## config.mk

```make
export PLATFORM = ihp-sg13g2
export DESIGN_NAME = assert_monitor_array
export DESIGN_NICKNAME = d
export VERILOG_FILES = /design/src/rtl/assert_monitor_array.sv
export SDC_FILE = /design/constraint.sdc
export NUM_CORES = 1
export LEC_CHECK = 0
export ABC_AREA = 1
export ABC_CLOCK_PERIOD_IN_PS = 4700
export BUFFER_PORTS_ARGS = -buffer_cell sg13g2_buf_4
export CAP_MARGIN = 5
export CORE_MARGIN = 20
export CORE_UTILIZATION = 55
export DETAILED_ROUTE_END_ITERATION = 12
export PLACE_DENSITY_LB_ADDON = 0.1
export SLEW_MARGIN = 5
export SYNTH_ARGS = -nofsm -noshare
export SYNTH_HDL_FRONTEND = slang
export SYNTH_SLANG_ARGS = --single-unit
export TNS_END_PERCENT = 30
```

## constraint.sdc

```tcl
create_clock -name clk -period 4.7 [get_ports clk]
set_clock_uncertainty 0.2 [all_clocks]
set_input_delay 0.705 -clock clk [delete_from_list [all_inputs] [get_ports clk]]
set_output_delay 0.705 -clock clk [all_outputs]
set_load 0.05 [all_outputs]
```

## src/rtl/assert_monitor_array.sv

```systemverilog
// Multi-channel violation monitor: debounced per-channel episode detection, sticky flags,
// saturating event counters, first-event capture with timestamp, and a severity-qualified irq.
module assert_monitor_array #(
    parameter int                  NUM_CH    = 4,
    parameter int                  PERSIST   = 1,
    parameter int                  CNT_W     = 8,
    parameter int                  TS_W      = 16,
    parameter logic [2*NUM_CH-1:0] CH_LEVEL  = '0,
    parameter int                  IRQ_LEVEL = 2,
    localparam int                 CH_W      = (NUM_CH > 1) ? $clog2(NUM_CH) : 1
) (
    input  logic                    clk,
    input  logic                    rst,
    input  logic [NUM_CH-1:0]       en,
    input  logic [NUM_CH-1:0]       cond,
    input  logic                    clr,
    output logic [NUM_CH-1:0]       sticky,
    output logic [NUM_CH-1:0]       evt,
    output logic [NUM_CH*CNT_W-1:0] cnt,
    output logic                    first_vld,
    output logic [CH_W-1:0]         first_ch,
    output logic [TS_W-1:0]         first_ts,
    output logic                    irq
);

    if (NUM_CH < 1 || NUM_CH > 32) begin : g_bad_num_ch
        $fatal(1, "assert_monitor_array: NUM_CH must be 1..32");
    end
    if (PERSIST < 1 || PERSIST > 255) begin : g_bad_persist
        $fatal(1, "assert_monitor_array: PERSIST must be 1..255");
    end

    localparam logic [7:0] PERSIST_C = 8'(PERSIST);

    typedef enum logic [1:0] {IDLE, PEND, FIRE, HOLD} state_t;

    state_t                   state_q [NUM_CH];
    state_t                   state_d [NUM_CH];
    logic [7:0]               pcnt_q  [NUM_CH];
    logic [7:0]               pcnt_d  [NUM_CH];
    logic [TS_W-1:0]          ts_q, ts_d;
    logic [NUM_CH-1:0]        sticky_q, sticky_d;
    logic [NUM_CH*CNT_W-1:0]  cnt_q, cnt_d;
    logic                     first_vld_q, first_vld_d;
    logic [CH_W-1:0]          first_ch_q, first_ch_d;
    logic [TS_W-1:0]          first_ts_q, first_ts_d;

    always_comb begin
        for (int i = 0; i < NUM_CH; i++) begin
            state_d[i] = state_q[i];
            pcnt_d[i]  = pcnt_q[i];
            evt[i]     = (state_q[i] == FIRE);
            case (state_q[i])
                IDLE: begin
                    if (en[i] && cond[i]) begin
                        if (PERSIST == 1) begin
                            state_d[i] = FIRE;
                        end else begin
                            state_d[i] = PEND;
                            pcnt_d[i]  = 8'd1;
                        end
                    end
                end
                PEND: begin
                    if (en[i] && cond[i]) begin
                        if (pcnt_q[i] + 8'd1 == PERSIST_C) begin
                            state_d[i] = FIRE;
                            pcnt_d[i]  = 8'd0;
                        end else begin
                            pcnt_d[i] = pcnt_q[i] + 8'd1;
                        end
                    end else begin
                        state_d[i] = IDLE;
                        pcnt_d[i]  = 8'd0;
                    end
                end
                FIRE: state_d[i] = (en[i] && cond[i]) ? HOLD : IDLE;
                HOLD: if (!(en[i] && cond[i])) state_d[i] = IDLE;
                default: state_d[i] = IDLE;
            endcase
        end
    end

    // clr is applied first so a coincident event re-populates the cleared state
    always_comb begin
        logic [CH_W-1:0] low_ch;
        ts_d        = ts_q + TS_W'(1);
        sticky_d    = sticky_q;
        cnt_d       = cnt_q;
        first_vld_d = first_vld_q;
        first_ch_d  = first_ch_q;
        first_ts_d  = first_ts_q;
        low_ch      = '0;
        if (clr) begin
            sticky_d    = '0;
            cnt_d       = '0;
            first_vld_d = 1'b0;
            first_ch_d  = '0;
            first_ts_d  = '0;
        end
        for (int i = 0; i < NUM_CH; i++) begin
            if (evt[i]) begin
                sticky_d[i] = 1'b1;
                if (cnt_d[i*CNT_W +: CNT_W] != {CNT_W{1'b1}})
                    cnt_d[i*CNT_W +: CNT_W] = cnt_d[i*CNT_W +: CNT_W] + CNT_W'(1);
            end
        end
        for (int i = NUM_CH - 1; i >= 0; i--) begin
            if (evt[i]) low_ch = CH_W'(i);
        end
        if (!first_vld_d && (|evt)) begin
            first_vld_d = 1'b1;
            first_ch_d  = low_ch;
            first_ts_d  = ts_q;
        end
    end

    always_ff @(posedge clk or posedge rst) begin
        if (rst) begin
            for (int i = 0; i < NUM_CH; i++) begin
                state_q[i] <= IDLE;
                pcnt_q[i]  <= 8'd0;
            end
            ts_q        <= '0;
            sticky_q    <= '0;
            cnt_q       <= '0;
            first_vld_q <= 1'b0;
            first_ch_q  <= '0;
            first_ts_q  <= '0;
        end else begin
            for (int i = 0; i < NUM_CH; i++) begin
                state_q[i] <= state_d[i];
                pcnt_q[i]  <= pcnt_d[i];
            end
            ts_q        <= ts_d;
            sticky_q    <= sticky_d;
            cnt_q       <= cnt_d;
            first_vld_q <= first_vld_d;
            first_ch_q  <= first_ch_d;
            first_ts_q  <= first_ts_d;
        end
    end

    always_comb begin
        irq = 1'b0;
        for (int i = 0; i < NUM_CH; i++) begin
            if (int'(CH_LEVEL[2*i +: 2]) >= IRQ_LEVEL && sticky_q[i]) irq = 1'b1;
        end
    end

    assign sticky    = sticky_q;
    assign cnt       = cnt_q;
    assign first_vld = first_vld_q;
    assign first_ch  = first_ch_q;
    assign first_ts  = first_ts_q;

`ifndef SYNTHESIS
    always @(posedge clk) begin
        if (!rst) begin
            for (int i = 0; i < NUM_CH; i++) begin
                if (evt[i]) begin
                    case (CH_LEVEL[2*i +: 2])
                        2'd0:    $display("ch %0d ts %0d", i, ts_q);
                        2'd1:    $warning("ch %0d ts %0d", i, ts_q);
                        2'd2:    $error("ch %0d ts %0d", i, ts_q);
                        default: $fatal(1, "ch %0d ts %0d", i, ts_q);
                    endcase
                end
            end
        end
    end
`endif

endmodule

```

==> results of run 1 <==
## sequential cells by signal (all words and copies together), names as in the netlist
| name | cells |
|---|---|
| first_ts | 16 |
| first_vld | 1 |
| first_ch | 2 |
| cnt | 32 |
| state_q | 8 |
| pcnt_q | 32 |
| ts_q | 16 |
| sticky | 4 |
## layer usage
| layer | vias to the layer above | wire length (um) |
|---|---|---|
| Metal1 | 2140 | - |
| Metal3 | 78 | 6800 |
| Metal2 | 1841 | 8550 |
| Metal4 | 0 | 310 |
| Metal5 | - | 0 |
## power groups by stage
stage / clock network (uW) / registers (uW) / logic, uW
after floorplan: 0 / 1450 / 109
after global placement: 0 / 1430 / 193
after detailed placement: 0 / 1430 / 199
after CTS: 482 / 1420 / 200
after global routing: 516 / 1420 / 220
final: 474 / 1420 / 198
## cells by family (layout without fill, tap and decap cells)
logic type / Yosys count / count (layout) / share of synthesized area [%]
flip-flops: 111 / 111 / 59.3
AND/OR/NAND/NOR: 222 / 222 / 20.0
XOR/XNOR: 17 / 17 / 2.69
AO/OA/AOI/OAI: 116 / 116 / 11.8
other: 1 / 1 / 0.0791
buffers and inverters: 101 / 208 / 6.17
## final timing paths
path                       startpoint      endpoint  slack [ns]  cells past startpoint
setup / recovery           state_q[5]        evt[1]        2.67                      3
hold / removal                ts_q[7]       ts_q[7]        0.09                      1
setup reg to reg              ts_q[0]      ts_q[15]        2.79                      8
hold reg to reg               ts_q[7]       ts_q[7]        0.09                      1
max in group asynchronous         rst  first_ts[14]        2.95                      6
min in group asynchronous         rst    state_q[7]        0.49                      2
## metrics by stage
step                instances  util (%)  hold slack [ns]  area (um^2)  worst slack (ns)
floorplan                 568         -           0.0604         9180              1.68
global placement          657      64.3           0.0708        10300              2.50
global route              675      66.8            0.103        10700              2.61
CTS                       675      66.8           0.0945        10700              2.68
detailed placement        657      64.3           0.0826        10300              2.43
finish                    675      66.8           0.0897        10700              2.67
## worst max-delay path, cell delays in order (launching register included)
cell,delay [ns]
sg13g2_dfrbpq_1,0.19
sg13g2_inv_1,0.05
sg13g2_nor2_1,0.30
sg13g2_buf_4,0.24
## cell usage in the layout, fill, tap and decap left out
cell type          n
sg13g2_nand2_1    85
sg13g2_nor3_2      4
sg13g2_buf_1      28
sg13g2_nand2b_1    7
sg13g2_a21o_1      6
sg13g2_inv_1      94
sg13g2_or2_1       1
sg13g2_and3_1      1
sg13g2_buf_4      70
sg13g2_nand4_1     8
sg13g2_xor2_1      4
sg13g2_buf_8      16
sg13g2_a22oi_1     2
sg13g2_nor2_2      3
sg13g2_nand3_1    31
sg13g2_tielo       1
sg13g2_and2_1      3
sg13g2_o21ai_1    73
sg13g2_nor2b_1    12
sg13g2_a21oi_1    34
sg13g2_nand2_2     1
sg13g2_a221oi_1    1
sg13g2_nor2_1     53
sg13g2_nor4_1      4
sg13g2_xnor2_1    13
sg13g2_and4_1      2
sg13g2_dfrbpq_1  111
sg13g2_nor3_1      7
## layout make-up
class	count	share of cell area, %
multi-input combinational	355	29.5
timing repair buffer	97	11.2
inverter	93	4.72
tie	1	0.0677
clock buffer	17	3.66
sequential	111	50.7
clock inverter	1	0.0508
==> results.rst, run 1 <==
.. list-table::
   :header-rows: 1

   * - Metric
     - Value
   * - CTS clk-pin slew, worst paths
     - approximately 0.040 ns
   * - FP Rows
     - 33
   * - Post-cts resize count
     - 0
   * - Number of antenna violations at the first check in global routing
     - 0
   * - Total global routing overflow
     - 0
   * - Post-synth design cell area
     - around 0.009 mm^2
   * - Total Nets Final
     - between 600 and 700
   * - Final setup TNS
     - 0 ns
   * - Drt total wl
     - between 15 and 20 mm
   * - Portion of synthesized cell area occupied by the leading cell type
     - roughly 59%
   * - Number of nets produced by synthesis
     - just under 600
   * - Worst-Skew Late Latency
     - ~0.34 ns
   * - Switching fraction of total power
     - 18.1%
   * - Power Internal
     - around 1700 uW
   * - Unique masters post-synth
     - 27
   * - Maximum number of pins on one net before global-route repair
     - 17
   * - Per-cell routed wire length
     - between 20 and 25 um
   * - Post-CTS Setup Bufs
     - 0
   * - Initial core utilization
     - 57.2%
   * - Max-fanout violation count
     - 1
   * - Area of combinational cells with multiple inputs
     - approximately 0.0032 mm^2
   * - Part of the total power dissipated in combinational logic
     - 9.5%
   * - Synthesis-to-finish area growth
     - 16.8%
   * - Number of maximum-capacitance violations
     - 0
   * - Total Power Consumption
     - around 2100 uW
   * - Startpoint types
     - register
   * - Highest achievable clock rate
     - around 0.49 GHz
   * - Number of sinks driven by the clock tree
     - 111
   * - Height of the die
     - about 170 um
   * - Result of the run
     - finished, violations left
   * - P_sw
     - approximately 380 uW
   * - Synth Instances
     - about 570
   * - Seq pwr share
     - around two thirds
   * - Slew at the pin closest to its max-slew limit
     - about 0.37 ns
   * - Most used flip-flop cell after synthesis
     - sg13g2_dfrbpq_1
   * - Post-cts hold buffer count
     - 0
   * - Portion of total power attributed to the clock network
     - a little under a quarter
   * - Final-report max-slew violation count
     - 0
   * - Static leakage
     - around 0.40 uW
   * - Warnings, synthesis
     - 1
   * - Failing checks
     - fanout limit
   * - Dominant cell type by area after synthesis
     - sg13g2_dfrbpq_1
   * - Vias/cell
     - between 6 and 7
   * - Top cells by instance count after synthesis
     - sg13g2_dfrbpq_1 (111), sg13g2_inv_1 (93), sg13g2_nand2_1 (85)
   * - Data arrival time of the worst path
     - between 1 and 1.5 ns
   * - Level count of the clock H-tree
     - 4
   * - Number of register bits inferred by synthesis
     - 111
   * - Sequential cell area
     - 0.00544 mm^2
   * - Top-level I/O count
     - just over 70
   * - First-pass GRT wire length
     - 25.6 mm
   * - CP max FO
     - 6
   * - Metal4 layer usage reported by global route
     - 0%
   * - Unrepaired setup endpoints after global routing
     - no
   * - Most frequent cell after synthesis
     - sg13g2_dfrbpq_1
   * - Global Route Metal3 Usage
     - roughly an eighth
   * - Portion of the post-synthesis area used by sequential elements
     - between 50% and 60%
   * - CTS root buffer
     - sg13g2_buf_4
   * - Final HPWL from detailed placement
     - approximately 12 mm
   * - Relative slew margins
     - a little under nine tenths
   * - CTS Buffer Depth
     - 2
   * - Via count of the first global-routing pass
     - 4079
   * - Count of vias placed by the detailed router
     - 4059
   * - Required time at the worst-slack endpoint
     - ~3.8 ns
   * - Kind of capture point of the worst setup path
     - output port
   * - Tapcells
     - 0
   * - Global-route Metal2 utilization
     - 20.0%
   * - Total die area
     - 0.0286 mm^2
   * - Antenna diode instance count
     - 0
   * - Post-synthesis area per instance
     - roughly 16 um^2
   * - Number of buffers added by the clock tree synthesis step
     - 17
   * - Combined global-route utilization of all metal layers
     - under 10%
   * - Highest-utilization routing layer at the global route stage
     - Metal2
   * - Core outline area
     - approximately 0.016 mm^2
   * - Class of the most critical hold timing path
     - reg -> reg
   * - Width of the die
     - between 150 and 200 um
   * - Top area cells in the synthesized netlist
     - sg13g2_dfrbpq_1 (59%), sg13g2_o21ai_1 (7.2%), sg13g2_nand2_1 (6.7%), sg13g2_inv_1 (5.5%), sg13g2_nor2_1 (4.2%)
   * - Post-route minimum period
     - 2.03 ns
   * - IO buf count
     - 69
   * - CTS tree
     - done
   * - Initial drt markers
     - 175
   * - Endpoints failing hold
     - 0
   * - P per Cell Area
     - around 190 mW/mm^2
   * - Placer's final routability congestion estimate
     - 0.510
   * - Detailed-routing iteration count for the pre-antenna-repair pass
     - 4
   * - Final Cycle Share
     - a little over two fifths
   * - DRC violations left
     - 0
   * - Endpoints failing setup
     - 0
   * - Share of layout cells above drive strength 1
     - roughly 14%
   * - Count of nets left with antenna violations after detail routing
     - 0
   * - Critical path start-end classification
     - reg -> out
   * - Fillers
     - ~750
   * - Worst-case vdd ir drop
     - 0.00322 V
(Power assumes the default switching activity.)
==> inputs of run 2 (changes only) <==
--- a/config.mk
+++ b/config.mk
@@ -5,12 +5,12 @@
 export SDC_FILE = /design/constraint.sdc
 export NUM_CORES = 1
 export LEC_CHECK = 0
-export ABC_AREA = 1
-export ABC_CLOCK_PERIOD_IN_PS = 4700
+export ABC_AREA = 0
+export ABC_CLOCK_PERIOD_IN_PS = 1650
 export BUFFER_PORTS_ARGS = -buffer_cell sg13g2_buf_4
 export CAP_MARGIN = 5
 export CORE_MARGIN = 20
-export CORE_UTILIZATION = 55
+export CORE_UTILIZATION = 53
 export DETAILED_ROUTE_END_ITERATION = 12
 export PLACE_DENSITY_LB_ADDON = 0.1
 export SLEW_MARGIN = 5
==> constraint.sdc (replaced) <==
create_clock -name clk -period 1.65 [get_ports clk]
set_clock_uncertainty 0.2 [all_clocks]
set_input_delay 0.2475 -clock clk [delete_from_list [all_inputs] [get_ports clk]]
set_output_delay 0.2475 -clock clk [all_outputs]
set_load 0.05 [all_outputs]
==> results.rst, run 2 <==
.. list-table::
   :header-rows: 1

   * - Metric
     - Value
   * - P_sw
     - 1010 uW (+170%)
   * - Detailed-routing iteration count for the pre-antenna-repair pass
     - 4 (unchanged)
   * - Max-fanout violation count
     - 1 (unchanged)
   * - Hold WS
     - 0.0126 ns (-0.0771 ns)
   * - Slew at the pin closest to its max-slew limit
     - 0.351 ns (-0.0207 ns)
   * - Tapcells
     - 0 (unchanged)
   * - IO buf count
     - 69 (unchanged)
   * - Synthesis-to-finish area growth
     - 15.4%
   * - Dominant cell type by area after synthesis
     - sg13g2_dfrbpq_1
   * - Via count of the first global-routing pass
     - 4425 (+8.5%)
   * - Placer's final routability congestion estimate
     - 0.528 (+3.5%)
   * - Warnings, synthesis
     - 1 (unchanged)
   * - Number of nets produced by synthesis
     - 586 (+1.2%)
   * - FP Rows
     - 35 (+6.1%)
   * - Critical Path Max Stage Delay
     - 0.39 ns (+0.09 ns)
   * - Final Worst Setup Slack
     - 0.0766 ns (-2.59 ns)
   * - Unrepaired setup endpoints after global routing
     - no
   * - Final setup TNS
     - 0 ns (unchanged)
   * - Top-level I/O count
     - 71 (unchanged)
   * - Final-report max-slew violation count
     - 0 (unchanged)
   * - Post-synthesis area per instance
     - 17.7 um^2 (+9.5%)
   * - Switching fraction of total power
     - 17.6% (-0.46 points)
   * - Level count of the clock H-tree
     - 4 (unchanged)
   * - Kind of capture point of the worst setup path
     - register
   * - Initial core utilization
     - 55.6% (-1.5 points)
   * - Post-route minimum period
     - 1.57 ns
   * - Xor and xnor fraction of the mapped netlist area
     - 3.00% (+0.31 points)
   * - CP max FO
     - 8 (+2)
   * - CTS Buffer Depth
     - 2 (unchanged)
   * - Vias/cell
     - 6.33 (+5.3%)
   * - Total Power Consumption
     - 5740 uW (+170%)
   * - CTS root buffer
     - sg13g2_buf_4
   * - Count of nets left with antenna violations after detail routing
     - 0 (unchanged)
   * - Sequence of cells on the critical path
     - and4_1 -> nand4_1 -> a21oi_1 -> o21ai_1 -> dlygate4sd3_1
   * - Setup Slack @ Placement
     - 0.222 ns (-2.21 ns)
   * - Post-synthesis simple-gate area fraction
     - 22.7% (+2.7 points)
   * - Width of the die
     - 179 um (+5.6%)
   * - Critical path start-end classification
     - reg -> reg
   * - First-pass GRT wire length
     - 27.7 mm (+8.3%)
   * - Total die area
     - 0.0319 mm^2 (+11%)
   * - Portion of synthesized cell area occupied by the leading cell type
     - 53.4% (-5.8 points)
   * - Initial drt markers
     - 222 (+27%)
   * - Required time at the worst-slack endpoint
     - 1.67 ns (-2.13 ns)
   * - Main combinational cell family by area after synthesis
     - simple AND/OR/NAND/NOR gates
   * - Number of sinks driven by the clock tree
     - 111 (unchanged)
   * - Final HPWL from detailed placement
     - 13.2 mm (+6.5%)
   * - Fraction of synthesized area in multiplexers
     - 4.12% (+4.1 points)
   * - Total global routing overflow
     - 0 (unchanged)
   * - Share of the core filled with cells in the final layout
     - 64.2% (-2.6 points)
   * - Data arrival time of the worst path
     - 1.60 ns (+0.47 ns)
   * - Total Nets Final
     - 699 (+1.7%)
   * - Part of the total power dissipated in combinational logic
     - 8.6% (-0.9 points)
   * - Core outline area
     - 0.0183 mm^2 (+14%)
   * - Per-cell routed wire length
     - 25.1 um (+8.1%)
   * - Count of vias placed by the detailed router
     - 4350 (+7.2%)
   * - Number of register bits inferred by synthesis
     - 111 (unchanged)
   * - Top cells by instance count after synthesis
     - sg13g2_dfrbpq_1 (111), sg13g2_o21ai_1 (59), sg13g2_nand2_1 (56)
   * - Startpoint of the most critical hold path
     - cond[2]
   * - Most used flip-flop cell after synthesis
     - sg13g2_dfrbpq_1
   * - Antenna diode instance count
     - 0 (unchanged)
   * - Portion of the post-synthesis area used by sequential elements
     - 53.4% (-5.8 points)
   * - Share of layout cells above drive strength 1
     - 16.4% (+2.5 points)
   * - Result of the run
     - finished, violations left
   * - Number of buffers added by the clock tree synthesis step
     - 17 (unchanged)
   * - Combined global-route utilization of all metal layers
     - 7.44% (-0.23 points)
   * - CTS clk-pin slew, worst paths
     - 0.04 ns (about the same)
   * - Number of antenna violations at the first check in global routing
     - 0 (unchanged)
   * - Static leakage
     - 0.482 uW (+20%)
   * - Crit. Startpoint
     - pcnt_q[8]
   * - Number of maximum-capacitance violations
     - 0 (unchanged)
   * - Seq pwr share
     - 67.7% (about the same)
   * - Worst-case vdd ir drop
     - 0.00682 V (+110%)
   * - Most frequent cell after synthesis
     - sg13g2_dfrbpq_1
   * - Class of the most critical hold timing path
     - in -> reg
   * - Portion of total power attributed to the clock network
     - 23.7% (+1.0 points)
   * - Endpoints failing hold
     - 0 (unchanged)
   * - Final Cycle Share
     - a little over nine tenths
   * - Height of the die
     - 179 um (+5.6%)
   * - Failing checks
     - fanout limit
   * - Unique masters post-synth
     - 38 (+41%)
   * - Synth Instances
     - 575 (+1.2%)
   * - Power Internal
     - 4720 uW (+180%)
   * - Maximum number of pins on one net before global-route repair
     - 17 (unchanged)
   * - Startpoint types
     - register
   * - Highest achievable clock rate
     - ~0.64 GHz
   * - Post-synthesis compound-gate area fraction
     - 11.2% (-0.57 points)
   * - Worst-Skew Late Latency
     - 0.34 ns (about the same)
   * - Slowest cell on crit path
     - sg13g2_dlygate4sd3_1
   * - P per Cell Area
     - 488 mW/mm^2 (+150%)
   * - Leading cell type in the layout, fill and taps excluded
     - sg13g2_dfrbpq_1
   * - Most used cells in the layout excluding fill and tap cells
     - sg13g2_dfrbpq_1 (111), sg13g2_buf_4 (71), sg13g2_o21ai_1 (59)
   * - Top area cells in the synthesized netlist
     - sg13g2_dfrbpq_1 (53%), sg13g2_o21ai_1 (5.3%), sg13g2_a21oi_1 (4.0%), sg13g2_nand2_1 (4.0%), sg13g2_mux2_1 (3.9%)
   * - Post-synth design cell area
     - 0.0102 mm^2 (+11%)
   * - Relative slew margins
     - 86.0% (+0.83 points)
   * - Drt total wl
     - 17.2 mm (+10%)
   * - DRC violations left
     - 0 (unchanged)
   * - Worst flop-to-flop path startpoint
     - pcnt_q[8]
   * - CTS tree
     - done
   * - Endpoints failing setup
     - 0 (unchanged)
## run 2: critical path, delay by kind of cell (launching register included)
family	cells	cell delay (ns)
buf+inv	1	0.39
simple gates	2	0.36
compound gates	2	0.27
flops	1	0.25
## run 2: kinds of logic (layout without fill, tap and decap cells)
| kind of cell | Yosys count | after routing |
|---|---|---|
| other cells | 1 | 1 |
| compound gates | 120 | 120 |
| xor+xnor | 21 | 21 |
| mux | 23 | 23 |
| flops | 111 | 111 |
| buf+inv | 52 | 164 |
| simple gates | 247 | 247 |
## run 2: routing by layer
| layer | vias up | global-route usage, % | wire (um) |
|---|---|---|---|
| Metal5 | - | 0 | 0 |
| Metal4 | 0 | 0 | 306 |
| Metal3 | 77 | 11.6 | 7550 |
| Metal2 | 1957 | 19.0 | 9370 |
| Metal1 | 2316 | - | - |
## run 2: cell type report
type                    instances  area, um^2
inverters                      20         123
clock buffers                  17         392
multi-input cells             411        4180
fillers                       912        6550
tie cells                       1        7.26
repair buffers                126        1600
clock inverters                 1        5.44
flip-flops and latches        111        5440
## run 2: path summary, 6_finish.rpt
check,end,slack (ns),cells past startpoint
min reg2reg,ts_q[14],0.09,1
max in group asynchronous,ts_q[7],0.46,5
min in group asynchronous,pcnt_q[29],0.36,3
max,state_q[2],0.08,5
max reg2reg,state_q[2],0.08,5
min,pcnt_q[9],0.01,5
## run 2: stage by stage
step                instances  area [um^2]
floorplan                 575        10200
global placement          656        11100
detailed placement        656        11100
CTS                       687        11700
global route              687        11700
finish                    687        11700
## run 2: power by group through the flow
stage | registers (uW) | logic (uW) | clock network (uW)
floorplan | 3970 | 322 | 0
global placement | 3920 | 471 | 0
detailed placement | 3920 | 483 | 0
CTS | 3880 | 502 | 1390
global route | 3900 | 539 | 1470
finish | 3880 | 496 | 1360
## run 2: what timing repair did
item / 4_1_cts / 5_1_grt
setup buffers: 0 / 0
setup endpoints to repair: 0 / 1
resized for setup: 0 / 1
hold buffers: 13 / 0
endpoints found under the hold margin: 22 / 0
==> inputs of run 3 (changes only) <==
--- a/config.mk
+++ b/config.mk
@@ -13,6 +13,7 @@
 export CORE_UTILIZATION = 53
 export DETAILED_ROUTE_END_ITERATION = 12
 export PLACE_DENSITY_LB_ADDON = 0.1
+export SETUP_SLACK_MARGIN = 0.15
 export SLEW_MARGIN = 5
 export SYNTH_ARGS = -nofsm -noshare
 export SYNTH_HDL_FRONTEND = slang
==> results.rst, run 3 (synthesis results as in run 2) <==
.. list-table::
   :header-rows: 1

   * - Metric
     - Value
   * - Highest-utilization routing layer at the global route stage
     - Metal2
   * - Core outline area
     - 0.0183 mm^2 (unchanged)
   * - CP bufs+invs
     - 2 (+1)
   * - Data arrival time of the worst path
     - 1.02 ns (-0.58 ns)
   * - Leading cell type in the layout, fill and taps excluded
     - sg13g2_dfrbpq_1
   * - Combined global-route utilization of all metal layers
     - 7.70% (+0.26 points)
   * - Number of buffers added by the clock tree synthesis step
     - 17 (unchanged)
   * - Worst-Skew Late Latency
     - 0.34 ns (about the same)
   * - Share of layout cells above drive strength 1
     - 15.8% (-0.63 points)
   * - Highest achievable clock rate
     - 0.681 GHz (+7.1%)
   * - Required time at the worst-slack endpoint
     - 1.20 ns (-0.47 ns)
   * - Count of vias placed by the detailed router
     - 4341 (-0.21%)
   * - Antenna diode instance count
     - 0 (unchanged)
   * - Initial drt markers
     - 189 (-15%)
   * - Global Route Metal3 Usage
     - 12.5% (+0.86 points)
   * - Metal4 layer usage reported by global route
     - 0% (unchanged)
   * - Final-report max-slew violation count
     - 0 (unchanged)
   * - Top-level I/O count
     - 71 (unchanged)
   * - Slowest cell on crit path
     - sg13g2_dfrbpq_1
   * - Total die area
     - 0.0319 mm^2 (unchanged)
   * - Level count of the clock H-tree
     - 4 (unchanged)
   * - Kind of capture point of the worst setup path
     - output port
   * - Tapcells
     - 0 (unchanged)
   * - Sequential cell area
     - 0.00544 mm^2 (unchanged)
   * - Worst-case vdd ir drop
     - 0.00528 V (-23%)
   * - FP Rows
     - 35 (unchanged)
   * - Final Cycle Share
     - 89.0% (-6.3 points)
   * - Setup Slack @ Placement
     - 0.175 ns (-0.0468 ns)
   * - Area of combinational cells with multiple inputs
     - 0.00418 mm^2 (+0.13%)
   * - Number of maximum-capacitance violations
     - 0 (unchanged)
   * - Post-route minimum period
     - 1.47 ns (-0.104 ns)
   * - Sequence of cells on the critical path
     - nor2b_1 -> buf_2 -> buf_4
   * - Critical path start-end classification
     - reg -> out
   * - Initial core utilization
     - 55.6% (unchanged)
   * - Detailed-routing iteration count for the pre-antenna-repair pass
     - 4 (unchanged)
   * - Placer's final routability congestion estimate
     - 0.529 (+0.19%)
   * - Number of sinks driven by the clock tree
     - 111 (unchanged)
   * - Final HPWL from detailed placement
     - 13.4 mm (+1.5%)
   * - Per-cell routed wire length
     - 25.7 um (+2.3%)
   * - Relative slew margins
     - 88.5% (+2.6 points)
   * - DRC violations left
     - 0 (unchanged)
   * - Class of the most critical hold timing path
     - in -> reg
   * - Total Nets Final
     - 701 (+0.29%)
   * - Height of the die
     - 179 um (unchanged)
   * - Result of the run
     - finished, violations left
   * - Unrepaired setup endpoints after global routing
     - yes
   * - CTS root buffer
     - sg13g2_buf_4
   * - CTS Buffer Depth
     - 2 (unchanged)
   * - Count of nets left with antenna violations after detail routing
     - 0 (unchanged)
   * - Critical Path Max Stage Delay
     - 0.21 ns (-0.18 ns)
   * - Via count of the first global-routing pass
     - 4559 (+3.0%)
   * - Total global routing overflow
     - 0 (unchanged)
   * - CP max FO
     - 8 (unchanged)
   * - Synthesis-to-finish area growth
     - 14.9%
   * - Final standard cell count with taps included and fillers excluded
     - 689 (+0.29%)
   * - Drt total wl
     - 17.7 mm (+2.6%)
   * - P per Cell Area
     - 491 mW/mm^2 (+0.54%)
   * - First-pass GRT wire length
     - 28.8 mm (+4.0%)
   * - Cell type group with the largest total delay on the critical path
     - buffers and inverters
   * - Share of the core filled with cells in the final layout
     - 63.9% (-0.26 points)
   * - Post-CTS Setup Bufs
     - 0 (unchanged)
   * - Final setup TNS
     - 0 ns (unchanged)
   * - Fillers
     - 898 (-1.5%)
   * - Failing checks
     - fanout limit
   * - Total instance count after detailed placement
     - 660 (+0.61%)
   * - Vias/cell
     - 6.30 (-0.50%)
   * - Slew at the pin closest to its max-slew limit
     - 0.287 ns (-0.0640 ns)
   * - Most used cells in the layout excluding fill and tap cells
     - sg13g2_dfrbpq_1 (111), sg13g2_buf_4 (71), sg13g2_o21ai_1 (59)
   * - Maximum number of pins on one net before global-route repair
     - 17 (unchanged)
   * - IO buf count
     - 69 (unchanged)
   * - Endpoints failing setup
     - 0 (unchanged)
   * - Width of the die
     - 179 um (unchanged)
   * - Final Worst Setup Slack
     - 0.181 ns (+0.104 ns)
   * - CTS tree
     - done
   * - Static leakage
     - 0.489 uW (+1.6%)
   * - Number of antenna violations at the first check in global routing
     - 0 (unchanged)
   * - Max-fanout violation count
     - 1 (unchanged)
   * - CTS clk-pin slew, worst paths
     - 0.04 ns (about the same)
   * - Global-route Metal2 utilization
     - 19.0% (+0.072 points)
   * - Startpoint types
     - register
   * - Endpoints failing hold
     - 0 (unchanged)
## run 3: cell count changes in the layout (fill, tap and decap cells not counted)
cell | before | now
sg13g2_buf_1 | 34 | 43
sg13g2_buf_8 | 19 | 16
sg13g2_buf_2 | 6 | 4
sg13g2_dlygate4sd3_1 | 13 | 11
sg13g2_inv_2 | 2 | 1
sg13g2_inv_4 | 2 | 3
sg13g2_nand2b_1 | 10 | 9
sg13g2_nand2b_2 | 2 | 3
## run 3: timing repair
item	4_1_cts	5_1_grt
pin swaps	0	0
endpoints found under the setup margin	2	14
hold endpoints to repair	21	0
hold buffers	11	0
gates resized for setup	1	2
## run 3: final timing paths
kind	start	end	slack (ns)	cells after the start
setup / recovery	state_q[7]	evt[0]	0.18	3
hold / removal	clr	cnt[25]	0.005	4
setup reg to reg	state_q[2]	first_ts[12]	0.26	6
hold reg to reg	ts_q[3]	ts_q[3]	0.10	1
max in group asynchronous	rst	ts_q[4]	0.44	5
min in group asynchronous	rst	pcnt_q[28]	0.32	3
## run 3: layer usage
layer   part of all wire (%)  wire length, um
Metal2                    53             9300
Metal3                    46             8050
Metal4                   1.9              332
Metal5                     0                0
## run 3: stage by stage
stage               hold WS (ns)  total power [uW]  cell area [um^2]
floorplan                 0.0600              4280             10200
global placement          0.0810              4380             11100
detailed placement        0.0877              4400             11100
CTS                     0.000494              5780             11700
global route             0.00572              5920             11700
finish                   0.00511              5740             11700
## run 3: layout make-up
class	count	share of cell area (%)
Clock inverter	1	0.0465
Sequential cell	111	46.5
Clock buffer	17	3.35
Timing Repair Buffer	128	13.2
Tie cell	1	0.0621
Inverter	20	1.09
Multi-Input combinational cell	411	35.8
## run 3: power by group
group          internal, uW  switching (uW)
registers              3780             107
clock network           734             634
logic                   204             287
## run 3: worst min-delay path: cells and delay by family
kind / cells / cell delay [ns]
buf+inv: 1 / 0.08
simple gates: 2 / 0.12
compound gates: 1 / 0.06
